==> src/rtl/cpu_seq_decoder.sv <==
// Registered multi-step instruction decoder: valid/ready fetch handshake, 1/2-step sequencing, registered control word.
// Optional build macro ILLEGAL_TRAP_EN: unknown opcodes raise a one-cycle illegal pulse and lock the decoder until reset.
//
// state     | meaning
// ----------+-------------------------------------------------------------
// S_IDLE    | no instruction executing, control word idle (ps=11)
// S_EX0     | first (or only) step of the latched instruction on the outputs
// S_EX1     | second step of a 2-step instruction on the outputs
// S_WAIT_EXT| LRLI issued, waiting for its extension word from fetch

module cpu_seq_decoder #(
    parameter int         DATA_W   = 16,
    parameter logic [2:0] SP_REG   = 3'd7,
    parameter logic [2:0] LINK_REG = 3'd6
) (
    input  logic              clk,
    input  logic              rst,
    input  logic [15:0]       ir_in,
    input  logic              ir_valid,
    output logic              ir_ready,
    input  logic              stall,
    output logic [2:0]        aa,
    output logic [2:0]        ba,
    output logic [2:0]        da,
    output logic              wr,
    output logic              mem_write,
    output logic [DATA_W-1:0] k,
    output logic              mux_a,
    output logic [1:0]        ps,
    output logic              busy,
    output logic              step,
    output logic              illegal
);

    localparam logic [1:0] S_IDLE     = 2'd0;
    localparam logic [1:0] S_EX0      = 2'd1;
    localparam logic [1:0] S_EX1      = 2'd2;
    localparam logic [1:0] S_WAIT_EXT = 2'd3;

    localparam logic [6:0] OP_PUSH = 7'b1000000;
    localparam logic [6:0] OP_POP  = 7'b1000001;
    localparam logic [6:0] OP_LRLI = 7'b1000010;
    localparam logic [6:0] OP_LDR  = 7'b1000100;
    localparam logic [6:0] OP_STR  = 7'b1000101;
    localparam logic [6:0] OP_BCLR = 7'b1001000;
    localparam logic [6:0] OP_BSET = 7'b1001001;
    localparam logic [6:0] OP_JMPR = 7'b1001101;
    localparam logic [6:0] OP_CALL = 7'b1001110;

    localparam logic [1:0] PS_NEXT = 2'b00;
    localparam logic [1:0] PS_BR   = 2'b01;
    localparam logic [1:0] PS_JMP  = 2'b10;
    localparam logic [1:0] PS_HOLD = 2'b11;

    typedef struct packed {
        logic [2:0]        aa;
        logic [2:0]        ba;
        logic [2:0]        da;
        logic              wr;
        logic              mem_write;
        logic [DATA_W-1:0] k;
        logic              mux_a;
        logic [1:0]        ps;
        logic              busy;
        logic              step;
        logic              illegal;
    } ctrl_t;

    function automatic logic two_step(input logic [6:0] op);
        return op inside {OP_PUSH, OP_POP, OP_CALL, OP_LRLI};
    endfunction

    function automatic ctrl_t idle_ctrl();
        ctrl_t c;
        c    = '0;
        c.ps = PS_HOLD;
        return c;
    endfunction

    function automatic ctrl_t wait_ctrl();
        ctrl_t c;
        c      = '0;
        c.ps   = PS_HOLD;
        c.busy = 1'b1;
        c.step = 1'b1;
        return c;
    endfunction

    // Address fields not named for an op stay 0, and da is only set on writing steps.
    function automatic ctrl_t decode(input logic [15:0] w, input logic st, input logic [15:0] ext);
        ctrl_t c;
        c    = '0;
        c.ps = PS_NEXT;
        casez (w[15:9])
            7'b10100??: begin
                c.da = w[10:8];
                c.k  = DATA_W'(w[7:0]);
                c.wr = 1'b1;
            end
            7'b10101??: begin
                c.aa        = w[10:8];
                c.k         = DATA_W'(w[7:0]);
                c.mem_write = 1'b1;
            end
            7'b1011???: begin
                c.aa = w[10:8];
                c.ps = PS_BR;
            end
            OP_LDR: begin
                c.da = w[8:6];
                c.ba = w[2:0];
                c.wr = 1'b1;
            end
            OP_STR: begin
                c.aa        = w[8:6];
                c.ba        = w[2:0];
                c.mem_write = 1'b1;
            end
            OP_BSET, OP_BCLR: begin
                c.aa = w[8:6];
                c.da = w[8:6];
                c.k  = DATA_W'(1) << w[5:2];
                c.wr = 1'b1;
            end
            OP_JMPR: begin
                c.aa = w[5:3];
                c.ps = PS_JMP;
            end
            OP_PUSH: begin
                c.busy = 1'b1;
                c.step = st;
                if (!st) begin
                    c.aa        = SP_REG;
                    c.ba        = w[2:0];
                    c.mem_write = 1'b1;
                    c.ps        = PS_HOLD;
                end else begin
                    c.da = SP_REG;
                    c.k  = '1;
                    c.wr = 1'b1;
                end
            end
            OP_POP: begin
                c.busy = 1'b1;
                c.step = st;
                if (!st) begin
                    c.da = SP_REG;
                    c.k  = DATA_W'(1);
                    c.wr = 1'b1;
                    c.ps = PS_HOLD;
                end else begin
                    c.aa = SP_REG;
                    c.da = w[8:6];
                    c.wr = 1'b1;
                end
            end
            OP_CALL: begin
                c.busy = 1'b1;
                c.step = st;
                if (!st) begin
                    c.mux_a = 1'b1;
                    c.da    = LINK_REG;
                    c.wr    = 1'b1;
                    c.ps    = PS_HOLD;
                end else begin
                    c.k  = DATA_W'(w[8:0]);
                    c.ps = PS_JMP;
                end
            end
            OP_LRLI: begin
                c.busy = 1'b1;
                c.step = st;
                if (!st) begin
                    c.ps = PS_HOLD;
                end else begin
                    c.da = w[8:6];
                    c.k  = DATA_W'(ext);
                    c.wr = 1'b1;
                end
            end
            default: begin
`ifdef ILLEGAL_TRAP_EN
                c.illegal = 1'b1;
                c.ps      = PS_HOLD;
`else
                c.ps      = PS_NEXT;
`endif
            end
        endcase
        return c;
    endfunction

    logic [1:0]  state_q, state_n;
    logic [15:0] ir_q, ir_n;
    logic        trapped_q, trapped_n;
    ctrl_t       ctrl_q, ctrl_n;
    logic        cur_two, last_step, xfer;

    assign cur_two   = two_step(ir_q[15:9]);
    assign last_step = ((state_q == S_EX0) && !cur_two) || (state_q == S_EX1);
    assign ir_ready  = !rst && !stall && !trapped_q &&
                       ((state_q == S_IDLE) || (state_q == S_WAIT_EXT) || last_step);
    assign xfer      = ir_valid && ir_ready;

    always_comb begin
        state_n   = state_q;
        ir_n      = ir_q;
        trapped_n = trapped_q;
        ctrl_n    = idle_ctrl();
        if (xfer && (state_q == S_WAIT_EXT)) begin
            // The extension word feeds k directly; the latched LRLI keeps supplying da.
            state_n = S_EX1;
            ctrl_n  = decode(ir_q, 1'b1, ir_in);
        end else if (xfer) begin
            state_n   = S_EX0;
            ir_n      = ir_in;
            ctrl_n    = decode(ir_in, 1'b0, 16'h0000);
            trapped_n = ctrl_n.illegal;
        end else if ((state_q == S_EX0) && cur_two) begin
            if (ir_q[15:9] == OP_LRLI) begin
                state_n = S_WAIT_EXT;
                ctrl_n  = wait_ctrl();
            end else begin
                state_n = S_EX1;
                ctrl_n  = decode(ir_q, 1'b1, 16'h0000);
            end
        end else if (state_q == S_WAIT_EXT) begin
            ctrl_n = wait_ctrl();
        end else begin
            state_n = S_IDLE;
        end
    end

    always_ff @(posedge clk) begin
        if (rst) begin
            state_q   <= S_IDLE;
            ir_q      <= '0;
            trapped_q <= 1'b0;
            ctrl_q    <= idle_ctrl();
        end else if (!stall) begin
            state_q   <= state_n;
            ir_q      <= ir_n;
            trapped_q <= trapped_n;
            ctrl_q    <= ctrl_n;
        end
    end

    assign aa        = ctrl_q.aa;
    assign ba        = ctrl_q.ba;
    assign da        = ctrl_q.da;
    assign wr        = ctrl_q.wr;
    assign mem_write = ctrl_q.mem_write;
    assign k         = ctrl_q.k;
    assign mux_a     = ctrl_q.mux_a;
    // The PC is held for as long as the pipeline is frozen, whatever step is on the outputs.
    assign ps        = stall ? PS_HOLD : ctrl_q.ps;
    assign busy      = ctrl_q.busy;
    assign step      = ctrl_q.step;
    assign illegal   = ctrl_q.illegal;

endmodule

==> config.mk <==
export PLATFORM = ihp-sg13g2
export DESIGN_NAME = cpu_seq_decoder
export DESIGN_NICKNAME = d
export VERILOG_FILES = /design/src/rtl/cpu_seq_decoder.sv
export SDC_FILE = /design/constraint.sdc
export NUM_CORES = 1
export LEC_CHECK = 0
export BUFFER_PORTS_ARGS = -buffer_cell sg13g2_buf_2
export CAP_MARGIN = 20
export CELL_PAD_IN_SITES_DETAIL_PLACEMENT = 1
export CELL_PAD_IN_SITES_GLOBAL_PLACEMENT = 1
export CORE_ASPECT_RATIO = 1.4
export CORE_MARGIN = 20
export CORE_UTILIZATION = 29
export DETAILED_ROUTE_END_ITERATION = 7
export PLACE_DENSITY = 0.67
export SYNTH_ARGS = -nofsm -noshare
export SYNTH_HDL_FRONTEND = slang
export SYNTH_SLANG_ARGS = --single-unit
==> constraint.sdc <==
create_clock -name clk -period 2 [get_ports clk]
set_input_delay 0.1 -clock clk [delete_from_list [all_inputs] [get_ports clk]]
set_output_delay 0.1 -clock clk [all_outputs]
set_load 0.005 [all_outputs]
# After elaboration in Yosys (flattened, before gate mapping)
# Cells that the tools add are included.
# totals
input_bits,20
output_inout_bits,34
ff_bits,51
# op_classes
n_reduce_logical,35
muxes,29
bitwise,2
shift,2
n_eq_ne,28
# op_table
cell,n
$mux W33,4
$eq A7 B7 Y1 const B,18
$pmux W16 S5,1
$pmux W16 S4,1
$pmux W16 S3,1
$shl A1 B4 Y16 const A,2
$pmux W3 S4,2
$pmux W4 S3,2
$eq A5 B5 Y1 const B,4
$reduce_or A2 Y1,9
$reduce_or A3 Y1,6
$mux W2,8
$pmux W4 S4,1
$reduce_or A4 Y1,3
$mux W3,3
$eq A4 B4 Y1 const B,2
$logic_and A1 B1 Y1,6
$pmux W2 S3,1
$reduce_or A5 Y1,1
$eq A2 B2 Y1 const B,2
$mux W1,4
$ne A4 B2 Y1 const B,1
$pmux W2 S2,1
$reduce_bool A4 Y1,1
7 further kinds,12

# Depth between registers and ports, before layout
# Gate-level depths: netlist of the first run.
# logic_depth
ltp_word,11
ltp_mapped,10
mapped_depth_nobuf,6

# Worst setup path before layout of the first run
# No wires, ideal clock.
# synth_timing
kind,register -> register
startpoint,reg ir_q[13]
endpoint,"reg ctrl_q, in the netlist k[3]"
setup_time_ps,138
arrival_time_ps,1233
path_buffers,4
required_time_ps,1862
synth_period_minus_slack_ps,1371
path_stages_with_launch,11
path_slack_ps,629
path_cell_list,dfrbpq_1 -> buf_8 -> or2_1 -> buf_4 -> nor4_2 -> and2_1 -> buf_8 -> a21o_2 -> buf_8 -> a22oi_1 -> a221oi_1
# synth_between
elab_chain_cells,10
# synth_rtl
element,line,source
"start, declared",194,"logic [15:0] ir_q, ir_n;"
"start signal, assigned",242,ir_q <= ir_n;
branches (longest 9 deep; another with $mux W33),n/a,
$mux W33 (*),210,if (xfer && (state_q == S_WAIT_EXT)) begin
"end signal, assigned",239,ctrl_q <= idle_ctrl();
"end signal, assigned",244,ctrl_q <= ctrl_n;
"end, declared",196,"ctrl_t ctrl_q, ctrl_n;"
# Mark *: on every way between the ends.
# A chain may end at the register's enable or synchronous reset.

# Worst setup path after layout of the first run
# layout_timing
startpoint,reg state_q[0]
endpoint,"reg ctrl_q, in the netlist ba[1]"
# layout_between
elab_chain_cells,8
# layout_rtl
element,line,source
"start, declared",193,"logic [1:0] state_q, state_n;"
"start signal, assigned",241,state_q <= state_n;
$eq A2 B1 Y1,"200, 219",
$logic_and A1 B1 Y1,200,assign last_step = ((state_q == S_EX0) && !cur_two) || (state_q == S_EX1);
$logic_or A1 B1 Y1,200,
$logic_or A1 B1 Y1,202,((state_q == S_IDLE) || (state_q == S_WAIT_EXT) || last_step);
$logic_and A1 B1 Y1,201,assign ir_ready = !rst && !stall && !trapped_q &&
$logic_and A1 B1 Y1,203,assign xfer = ir_valid && ir_ready;
$mux W33 or $logic_and A1 B1 Y1 (tied branches),"214, 210",
$mux W33 (*),210,
# Mark *: on every way between the ends. The rest lies on a longest branch, timed or not.

==> results.py, run 1 <==
metrics = {
    "sta": {
        "report.final.slew_viol_count": 0,
        "finalWorstSetupSlack_ns": 0.234,
        "grt_setup_unrepaired": "false",
        "tightestPinTransition_ns": 0.491,
        "hold_slack_ns": 0.0947,
        "timing.final.hold_violations": 0,
        "clock.fmax_mhz": 566,
        "slew_headroom_pct": 80.4,
        "drv_fanout": 0,
        "fin_tns_setup_ns": 0,
        "skew_ns": 0.00424,
        "setup_viol": 0,
        "finalCriticalPeriod_ns": 1.77,
        "period_share_pct": 88.3,
    },
    "yosys": {
        "syn-cell-area_um2": 7050,
        "synth.avg_cell_area_um2": 13.0,
        "synth_ff_type": "dfrbpq_1",
        "synth_cell_types": 34,
        "yosys_warnings": 1,
        "synthCells": 541,
        "ys_seq_area_share_pct": 34.7,
        "ys_ff_latch": 50,
    },
    "clock_network": {
        "clockBufferDepth": 2,
        "clock-sinks": 50,
        "htreeDepth": 3,
        "cts_made_buffers": 9,
        "ctsHoldBuffers": 0,
        "cts_tree": "done",
        "clk_latency_ns": 0.18,
        "cts_root_buffer": "buf_8",
        "clk_pin_slew_ns": 0.03,
    },
    "drt": {
        "metal3WireLength_mm": 8.08,
        "dr.pass1.iters": 5,
        "wl_mm": 21.0,
        "detail-route-antenna-nets": 0,
        "wl_per_cell_um": 33.6,
        "drt_iter0_drc": 310,
        "via_per_inst": 6.88,
        "via_count": 4295,
        "drc": 0,
        "routed-wl-metal4_mm": 1.81,
        "wl_metal2_mm": 11.0,
    },
    "pwr": {
        "power.total_mw": 2.23,
        "ir_worst_vdd_uv": 3900,
        "p_leak_nw": 968,
        "power_density_nw_per_um2": 286,
    },
    "floorplan": {
        "ioPinCount": 54,
        "die_w_um": 172,
        "die_y_um": 224,
        "rows": 48,
        "die_area_um2": 38600,
        "start_util_pct": 29.5,
        "tap_cells": 0,
        "core_area_um2": 23900,
    },
    "setup_path": {
        "ff2ff_path_depth": 8,
        "cp.arrival_ns": 1.82,
        "r2r-start": "state_q[0]$_SDFFE_PP0P_",
        "endpoint_kind": "register",
        "rr_endpoint": "ba[1]$_SDFFE_PP0N_",
        "critPathLaunch": "state_q[0]$_SDFFE_PP0P_",
        "worstPathRequired_ns": 2.06,
        "start_kind": "register",
        "criticalPathCategory": "register to register",
        "crit_end": "ba[1]$_SDFFE_PP0N_",
        "r2r_slack_ns": 0.23,
        "cp_max_fo": 8,
    },
    "run_status": {
        "status": "completed",
    },
    "layout": {
        "final_cell_mix": "nand2_1 (66), buf_2 (54), dfrbpq_1 (50), tiehi (50)",
        "syn_to_final_growth_pct": 10.4,
        "final_cell_count_no_fill": 624,
        "n_antenna_cell": 0,
        "post-route-cell-area_um2": 7790,
        "final_core_util_pct": 32.6,
        "drive_above_1_share_pct": 11.7,
        "n_fill_cell": 1836,
        "layout_commonest_cell": "nand2_1",
        "nets": 640,
    },
    "run": {
        "cap_viol_max_count": 0,
    },
    "global_route": {
        "antenna_found_initial": 0,
        "grt_pass1_wl_mm": 31.4,
        "grt-ovfl-total": 0,
        "track_usage_pct": 7.34,
        "grt_max_degree": 9,
        "first_global_vias": 4207,
    },
    "hold_path": {
        "hold_class": "input port to register",
    },
    "place": {
        "gp_congestion": 0.493,
        "portBuffers": 52,
        "placed_cells": 608,
        "post_dp_cell_area_um2": 7520,
        "detailed_place_hpwl_mm": 17.4,
        "dp_slack_ns": 0.135,
    },
}
routing by layer:
| metal | vias to the layer above | part of all wire [%] | track usage [%] |
|---|---|---|---|
| Metal3 | 213 | 39 | 9.87 |
| Metal2 | 2047 | 53 | 20.2 |
| Metal5 | - | 0.057 | 0 |
| Metal4 | 3 | 8.6 | 0.414 |
| Metal1 | 2032 | - | - |
worst min-delay path by stage:
stage / from / end / slack, ns / cells past startpoint
after detailed placement: rst / ir_q[0]$_SDFFE_PP0P_ / 0.28 / 2
after global routing: rst / ir_q[0]$_SDFFE_PP0P_ / 0.07 / 2
final: rst / ir_q[0]$_SDFFE_PP0P_ / 0.09 / 2
after global placement: rst / ir_q[0]$_SDFFE_PP0P_ / 0.27 / 2
after floorplan: ir_in[0] / ir_q[0]$_SDFFE_PP0P_ / 0.21 / 2
after CTS: rst / ir_q[0]$_SDFFE_PP0P_ / 0.07 / 2
report_power, final:
group | internal, mW | switching (mW)
logic | 0.0714 | 0.151
clock network | 0.340 | 0.265
registers | 1.38 | 0.0163
registers in the layout (all words and copies together), names as in the netlist:
signal,cells
step,1
mux_a,1
ba,3
wr,1
k,16
ir_q,16
mem_write,1
busy,1
ctrl_q,2
state_q,2
aa,3
da,3
worst max-delay path, cell delays in order (launching register included):
cell and delay, ns:
dfrbpq_1 0.23, nor2b_2 0.14, and2_1 0.10, buf_1 0.15
a21oi_2 0.18, nand2b_1 0.29, nor4_1 0.23, buf_1 0.18
a21o_1 0.14
cell usage after synthesis, types with 5 or more instances:
cell type,count,area share [%]
nand3b_1,5,0.90
buf_1,59,6.1
nor3_1,22,2.8
buf_4,6,1.2
nand4_1,6,0.93
nand2_1,66,6.8
a22oi_1,22,3.4
nor4_1,8,1.2
a221oi_1,34,7.0
nand2b_1,14,1.8
nand3_1,21,2.7
nor2_1,27,2.8
and2_1,12,1.5
o21ai_1,36,4.6
dfrbpq_1,50,35
inv_1,31,2.4
or2_1,9,1.2
buf_2,14,1.8
a21oi_1,46,5.9
a21o_1,18,3.2
nor2b_1,7,0.90
cells by family (layout without fill, tap and decap cells):
logic type             count (synthesis)  after routing  synth area share (%)
buffers and inverters                113            147                  12.5
multiplexers                           3              3                 0.772
other                                  2             51                 0.206
AND/OR/NAND/NOR                      213            213                  26.8
flip-flops                            50             50                  34.7
AO/OA/AOI/OAI                        160            160                  25.0
final cells by class:
cell class | count | area, um^2 | share of cell area, %
clock buffer | 9 | 212 | 2.73
clock inverter | 6 | 32.7 | 0.419
inverter | 31 | 169 | 2.17
multi-input combinational | 376 | 3710 | 47.6
sequential | 50 | 2450 | 31.5
tie | 51 | 370 | 4.75
timing repair buffer | 101 | 847 | 10.9
timing repair:
action,CTS,global route
gates resized for setup,0,0
endpoints found under the setup margin,0,11
setup buffers,0,1
Note: power is estimated with default switching activity, not from simulation.
==> inputs of run 2 (changes only) <==
Settings changed: CORE_UTILIZATION 29 to 49, PLACE_DENSITY 0.67 to 0.95.
==> results.py, run 2 (synthesis results as in run 1) <==
metrics = {
    "setup_path": {
        "slowest_delay_ns": 0.43,
        "start_kind": "register",
        "worstPathRequired_ns": 2.12,
        "r2r_slack_ns": 0.17,
        "rr_endpoint": "ir_q[15]$_SDFFE_PP0P_",
        "cp_cell_sequence": "or2_1, nor3_1, a221oi_1, buf_1, buf_2, buf_8, nand2_1, a21oi_1",
        "ff2ff_path_depth": 8,
        "critPathLaunch": "ir_q[13]$_SDFFE_PP0P_",
        "cp_max_fo": 8,
        "crit_end": "ir_q[15]$_SDFFE_PP0P_",
        "criticalPathCategory": "register to register",
        "endpoint_kind": "register",
        "crit_slowest_cell": "a221oi_1",
        "cp.arrival_ns": 1.95,
        "r2r-start": "ir_q[13]$_SDFFE_PP0P_",
    },
    "sta": {
        "slew_headroom_pct": 75.9,
        "drv_fanout": 0,
        "timing.final.hold_violations": 0,
        "skew_ns": 0.00589,
        "period_share_pct": 91.6,
        "grt_setup_unrepaired": "false",
        "clock.fmax_mhz": 546,
        "finalCriticalPeriod_ns": 1.83,
        "fin_tns_setup_ns": 0,
        "setup_viol": 0,
        "report.final.slew_viol_count": 0,
        "tightestPinTransition_ns": 0.605,
        "finalWorstSetupSlack_ns": 0.168,
    },
    "pwr": {
        "p_leak_nw": 330,
        "clkPwrFrac_pct": 20.1,
        "internal_power_mw": 1.62,
        "p_sw_share_pct": 19.7,
        "seqPwrFrac_pct": 68.9,
        "combPwrFrac_pct": 11.1,
        "power_density_nw_per_um2": 263,
        "ir_worst_vdd_uv": 2610,
        "switchingPower_uw": 398,
        "power.total_mw": 2.02,
    },
    "place": {
        "dp_slack_ns": 0.244,
        "gp_congestion": 0.562,
        "portBuffers": 52,
        "detailed_place_hpwl_mm": 16.2,
    },
    "clock_network": {
        "cts_tree": "done",
        "post-cts-setup-buffers": 0,
        "ctsHoldBuffers": 0,
        "clk_pin_slew_ns": 0.05,
        "cts_root_buffer": "buf_4",
        "clockBufferDepth": 2,
        "cts_resized": 0,
        "cts_made_buffers": 9,
        "clk_latency_ns": 0.25,
        "clock-sinks": 50,
        "htreeDepth": 3,
    },
    "layout": {
        "n_antenna_cell": 0,
        "final_cell_mix": "nand2_1 (66), buf_2 (53), dfrbpq_1 (50), tiehi (50), a21oi_1 (46)",
        "n_fill_cell": 1046,
        "nets": 638,
        "drive_above_1_share_pct": 11.6,
        "syn_to_final_growth_pct": 9.03,
        "layout_commonest_cell": "nand2_1",
        "final_core_util_pct": 56.0,
    },
    "floorplan": {
        "core_area_um2": 13700,
        "ioPinCount": 54,
        "start_util_pct": 51.4,
        "die_w_um": 141,
        "die_y_um": 182,
        "tap_cells": 0,
        "rows": 36,
        "die_area_um2": 25700,
    },
    "drt": {
        "wl_mm": 19.8,
        "dr.pass1.iters": 5,
        "wl_per_cell_um": 31.8,
        "via_per_inst": 6.98,
        "detail-route-antenna-nets": 0,
        "drt_iter0_drc": 487,
        "via_count": 4340,
        "drc": 0,
    },
    "global_route": {
        "antenna_found_initial": 0,
        "first_global_vias": 4255,
        "grt_max_degree": 9,
        "grt_pass1_wl_mm": 29.9,
        "track_usage_pct": 10.5,
        "grt-ovfl-total": 0,
    },
    "hold_path": {
        "hold_class": "input port to register",
    },
    "run": {
        "cap_viol_max_count": 0,
    },
    "run_status": {
        "status": "completed",
    },
}
-- run 2: cell types whose count changed in the layout (fill, tap and decap cells not counted) --
cell   before  now
buf_8      10    1
buf_1      46   45
buf_2      54   53
buf_4       0    9
-- run 2: area by class of cell --
type	count	area, um^2	area share (%)
repair buffers	99	831	10.8
clock buffers	9	131	1.70
tie cells	51	370	4.81
inverters	31	169	2.19
multi-input cells	376	3710	48.2
flip-flops and latches	50	2450	31.9
clock inverters	6	32.7	0.425
-- run 2: worst min-delay path by stage --
| stage | cells after the start | slack (ns) | endpoint | startpoint |
|---|---|---|---|---|
| after floorplan | 2 | 0.21 | ir_q[0]$_SDFFE_PP0P_ | ir_in[0] |
| after global placement | 2 | 0.29 | aa[1]$_SDFFE_PP0N_ | aa[1]$_SDFFE_PP0N_ |
| after detailed placement | 2 | 0.30 | da[0]$_SDFFE_PP0N_ | da[0]$_SDFFE_PP0N_ |
| after CTS | 3 | 0.04 | ir_q[5]$_SDFFE_PP0P_ | ir_in[5] |
| after global routing | 3 | 0.04 | ir_q[5]$_SDFFE_PP0P_ | ir_in[5] |
| final | 3 | 0.05 | ir_q[5]$_SDFFE_PP0P_ | ir_in[5] |
-- run 2: power groups by stage --
stage	sequential [mW]	clock (mW)	combinational [mW]
2_1_floorplan	1.40	0	0.148
4_1_cts	1.39	0.418	0.219
5_1_grt	1.39	0.448	0.247
6_report	1.39	0.405	0.224
3_3_place_gp	1.41	0	0.209
3_5_place_dp	1.41	0	0.217
-- run 2: worst max-delay path: cells and delay by family, from the launching register on --
family	cells	cell delay [ns]
AO/OA/AOI/OAI	2	0.52
AND/OR/NAND/NOR	3	0.43
flip-flops	1	0.26
buffers and inverters	3	0.50
-- run 2: per-layer routing --
| layer | vias to the layer above | routed length [um] | global-route usage [%] |
|---|---|---|---|
| Metal1 | 2020 | - | - |
| Metal5 | - | 88 | 0 |
| Metal2 | 2047 | 9980 | 28.2 |
| Metal3 | 264 | 7550 | 14.0 |
| Metal4 | 9 | 2160 | 1.65 |
-- run 2: stage by stage --
stage,cells,cell area (um^2),hold WS (ns)
global placement,607,7520,0.289
detailed placement,607,7520,0.297
CTS,622,7690,0.0380
floorplan,590,7410,0.206
finish,622,7690,0.0501
global route,622,7690,0.0374
==> inputs of run 3 (changes only) <==
Settings changed: ABC_AREA from default to 1, CORE_UTILIZATION 49 to 45, GPL_ROUTABILITY_DRIVEN from default to 0, PLACE_DENSITY 0.95 to 0.94.
Clock period 2 ns to 2.1 ns, I/O delays scaled along.
==> results.py, run 3 <==
metrics = {
    "run_status": {
        "status": "completed",
    },
    "floorplan": {
        "ioPinCount": 54,
        "core_area_um2": 14400,
        "die_y_um": 185,
        "tap_cells": 0,
        "rows": 37,
        "die_w_um": 144,
        "die_area_um2": 26600,
        "start_util_pct": 46.8,
    },
    "sta": {
        "grt_setup_unrepaired": "false",
        "period_share_pct": 91.4,
        "finalCriticalPeriod_ns": 1.92,
        "fin_tns_setup_ns": 0,
        "clock.fmax_mhz": 521,
        "timing.final.hold_violations": 0,
        "report.final.slew_viol_count": 0,
        "slew_headroom_pct": 79.2,
        "tightestPinTransition_ns": 0.521,
        "drv_fanout": 0,
        "skew_ns": 0.00549,
        "setup_viol": 0,
    },
    "layout": {
        "final_core_util_pct": 51.8,
        "layout_commonest_cell": "nand2_1",
        "multi_input_area_um2": 3430,
        "final_cell_mix": "nand2_1 (90), nor2_1 (65), inv_1 (64)",
        "syn_to_final_growth_pct": 10.7,
        "n_fill_cell": 1128,
        "drive_above_1_share_pct": 13.8,
        "seq_area_um2": 2450,
        "nets": 662,
        "n_antenna_cell": 0,
    },
    "yosys": {
        "ys_ff_latch": 50,
        "yosys_warnings": 1,
        "yosys-top-cells-area": "dfrbpq_1 (36%), nand2_1 (9.7%), a21oi_1 (8.5%)",
        "ys_seq_area_share_pct": 36.2,
        "synth_top_area_cell": "dfrbpq_1",
        "synthCells": 562,
        "synth_top_area_share_pct": 36.2,
        "synth_ff_type": "dfrbpq_1",
        "synth_cell_types": 31,
        "yosysMostFrequentCell": "nand2_1",
        "synth.avg_cell_area_um2": 12.0,
        "syn-cell-area_um2": 6760,
        "synthTopCellsByCount": "nand2_1 (90), nor2_1 (65), a21oi_1 (63), inv_1 (58), o21ai_1 (57)",
    },
    "clock_network": {
        "cts_tree": "done",
        "clockBufferDepth": 2,
        "cts_resized": 0,
        "cts_made_buffers": 9,
        "clk_pin_slew_ns": 0.03,
        "ctsHoldBuffers": 0,
        "post-cts-setup-buffers": 0,
        "htreeDepth": 3,
        "cts_root_buffer": "buf_8",
        "clock-sinks": 50,
        "clk_latency_ns": 0.18,
    },
    "pwr": {
        "combPwrFrac_pct": 9.1,
        "ir_worst_vdd_uv": 4160,
        "seqPwrFrac_pct": 63.7,
        "switchingPower_uw": 406,
        "p_leak_nw": 386,
        "power_density_nw_per_um2": 283,
        "p_sw_share_pct": 19.2,
        "internal_power_mw": 1.71,
        "clkPwrFrac_pct": 27.3,
    },
    "drt": {
        "via_per_inst": 6.29,
        "drc": 0,
        "drt_iter0_drc": 411,
        "highest-signal-layer": "Metal5",
        "via_count": 4066,
        "wl_per_cell_um": 27.9,
        "routed-wl-metal4_mm": 1.70,
        "wl_metal2_mm": 9.42,
        "metal3WireLength_mm": 6.92,
        "dr.pass1.iters": 6,
        "wl_mm": 18.1,
        "detail-route-antenna-nets": 0,
    },
    "setup_path": {
        "rr_endpoint": "k[5]$_SDFFE_PP0N_",
        "worstPathRequired_ns": 2.16,
        "start_kind": "register",
        "criticalPathCategory": "register to register",
        "ff2ff_path_depth": 10,
        "cp.arrival_ns": 1.98,
        "r2r_slack_ns": 0.18,
        "r2r-start": "ir_q[12]$_SDFFE_PP0P_",
        "cp_max_fo": 7,
        "endpoint_kind": "register",
    },
    "global_route": {
        "grt-ovfl-total": 0,
        "first_global_vias": 4012,
        "grt_max_degree": 9,
        "grt_pass1_wl_mm": 27.4,
        "track_usage_pct": 9.42,
        "antenna_found_initial": 0,
    },
    "hold_path": {
        "hold-path-endpoint": "mem_write$_SDFFE_PP0N_",
        "hold_class": "input port to register",
        "min_from": "rst",
        "min_path_cells": 2,
    },
    "place": {
        "portBuffers": 52,
        "detailed_place_hpwl_mm": 15.0,
    },
    "run": {
        "cap_viol_max_count": 0,
    },
}
## run 3: how the worst max path moves through the flow
stage	cells past startpoint	slack (ns)	end	start
after floorplan	16	0.65	k[9]$_SDFFE_PP0N_	ir_q[12]$_SDFFE_PP0P_
after global placement	11	0.38	ir_q[13]$_SDFFE_PP0P_	ir_q[10]$_SDFFE_PP0P_
after detailed placement	11	0.27	aa[1]$_SDFFE_PP0N_	ir_q[12]$_SDFFE_PP0P_
after CTS	11	0.26	aa[1]$_SDFFE_PP0N_	ir_q[12]$_SDFFE_PP0P_
after global routing	10	0.09	k[5]$_SDFFE_PP0N_	ir_q[12]$_SDFFE_PP0P_
final	10	0.18	k[5]$_SDFFE_PP0N_	ir_q[12]$_SDFFE_PP0P_
## run 3: cells by family after synthesis
group	Yosys count	share of synthesized area [%]
other	2	0.215
AND/OR/NAND/NOR	258	31.9
flip-flops	50	36.2
AO/OA/AOI/OAI	135	18.8
buffers and inverters	117	12.8
## run 3: final cells by class
| type | instances | share of cell area (%) |
|---|---|---|
| clock buffer | 9 | 2.84 |
| tie | 51 | 4.95 |
| clock inverter | 6 | 0.437 |
| timing repair buffer | 78 | 8.83 |
| inverter | 59 | 4.32 |
| sequential | 50 | 32.7 |
| multi-input combinational | 393 | 45.9 |
## run 3: worst max-delay path: stages (launching register included)
cell,delay (ns)
dfrbpq_1,0.24
nor2_2,0.15
nand4_1,0.27
nand2_2,0.08
nand3_1,0.22
nand4_1,0.21
nand2_2,0.15
inv_1,0.18
a21oi_1,0.08
nor3_1,0.17
nor2_1,0.06
## run 3: power groups by stage
| stage | Combinational, mW | Sequential, mW | Clock (mW) |
|---|---|---|---|
| after floorplan | 0.130 | 1.35 | 0 |
| after global placement | 0.182 | 1.36 | 0 |
| after detailed placement | 0.187 | 1.36 | 0 |
| after CTS | 0.189 | 1.35 | 0.589 |
| after global routing | 0.214 | 1.35 | 0.623 |
| final | 0.192 | 1.35 | 0.577 |
## run 3: through the flow
step / hold WS (ns) / cells / instance area [um^2] / worst slack [ns] / total power [mW]
6_report: 0.101 / 646 / 7480 / 0.181 / 2.12
5_1_grt: 0.0844 / 646 / 7480 / 0.0877 / 2.19
4_1_cts: 0.0864 / 646 / 7480 / 0.262 / 2.12
3_5_place_dp: 0.288 / 631 / 7240 / 0.272 / 1.55
3_3_place_gp: 0.280 / 631 / 7240 / 0.382 / 1.54
2_1_floorplan: 0.205 / 611 / 7120 / 0.652 / 1.48
## run 3: layer usage
| metal | vias to the layer above | track usage (%) |
|---|---|---|
| Metal1 | 1976 | - |
| Metal2 | 1877 | 25.6 |
| Metal3 | 209 | 12.5 |
| Metal5 | - | 0 |
| Metal4 | 4 | 1.11 |
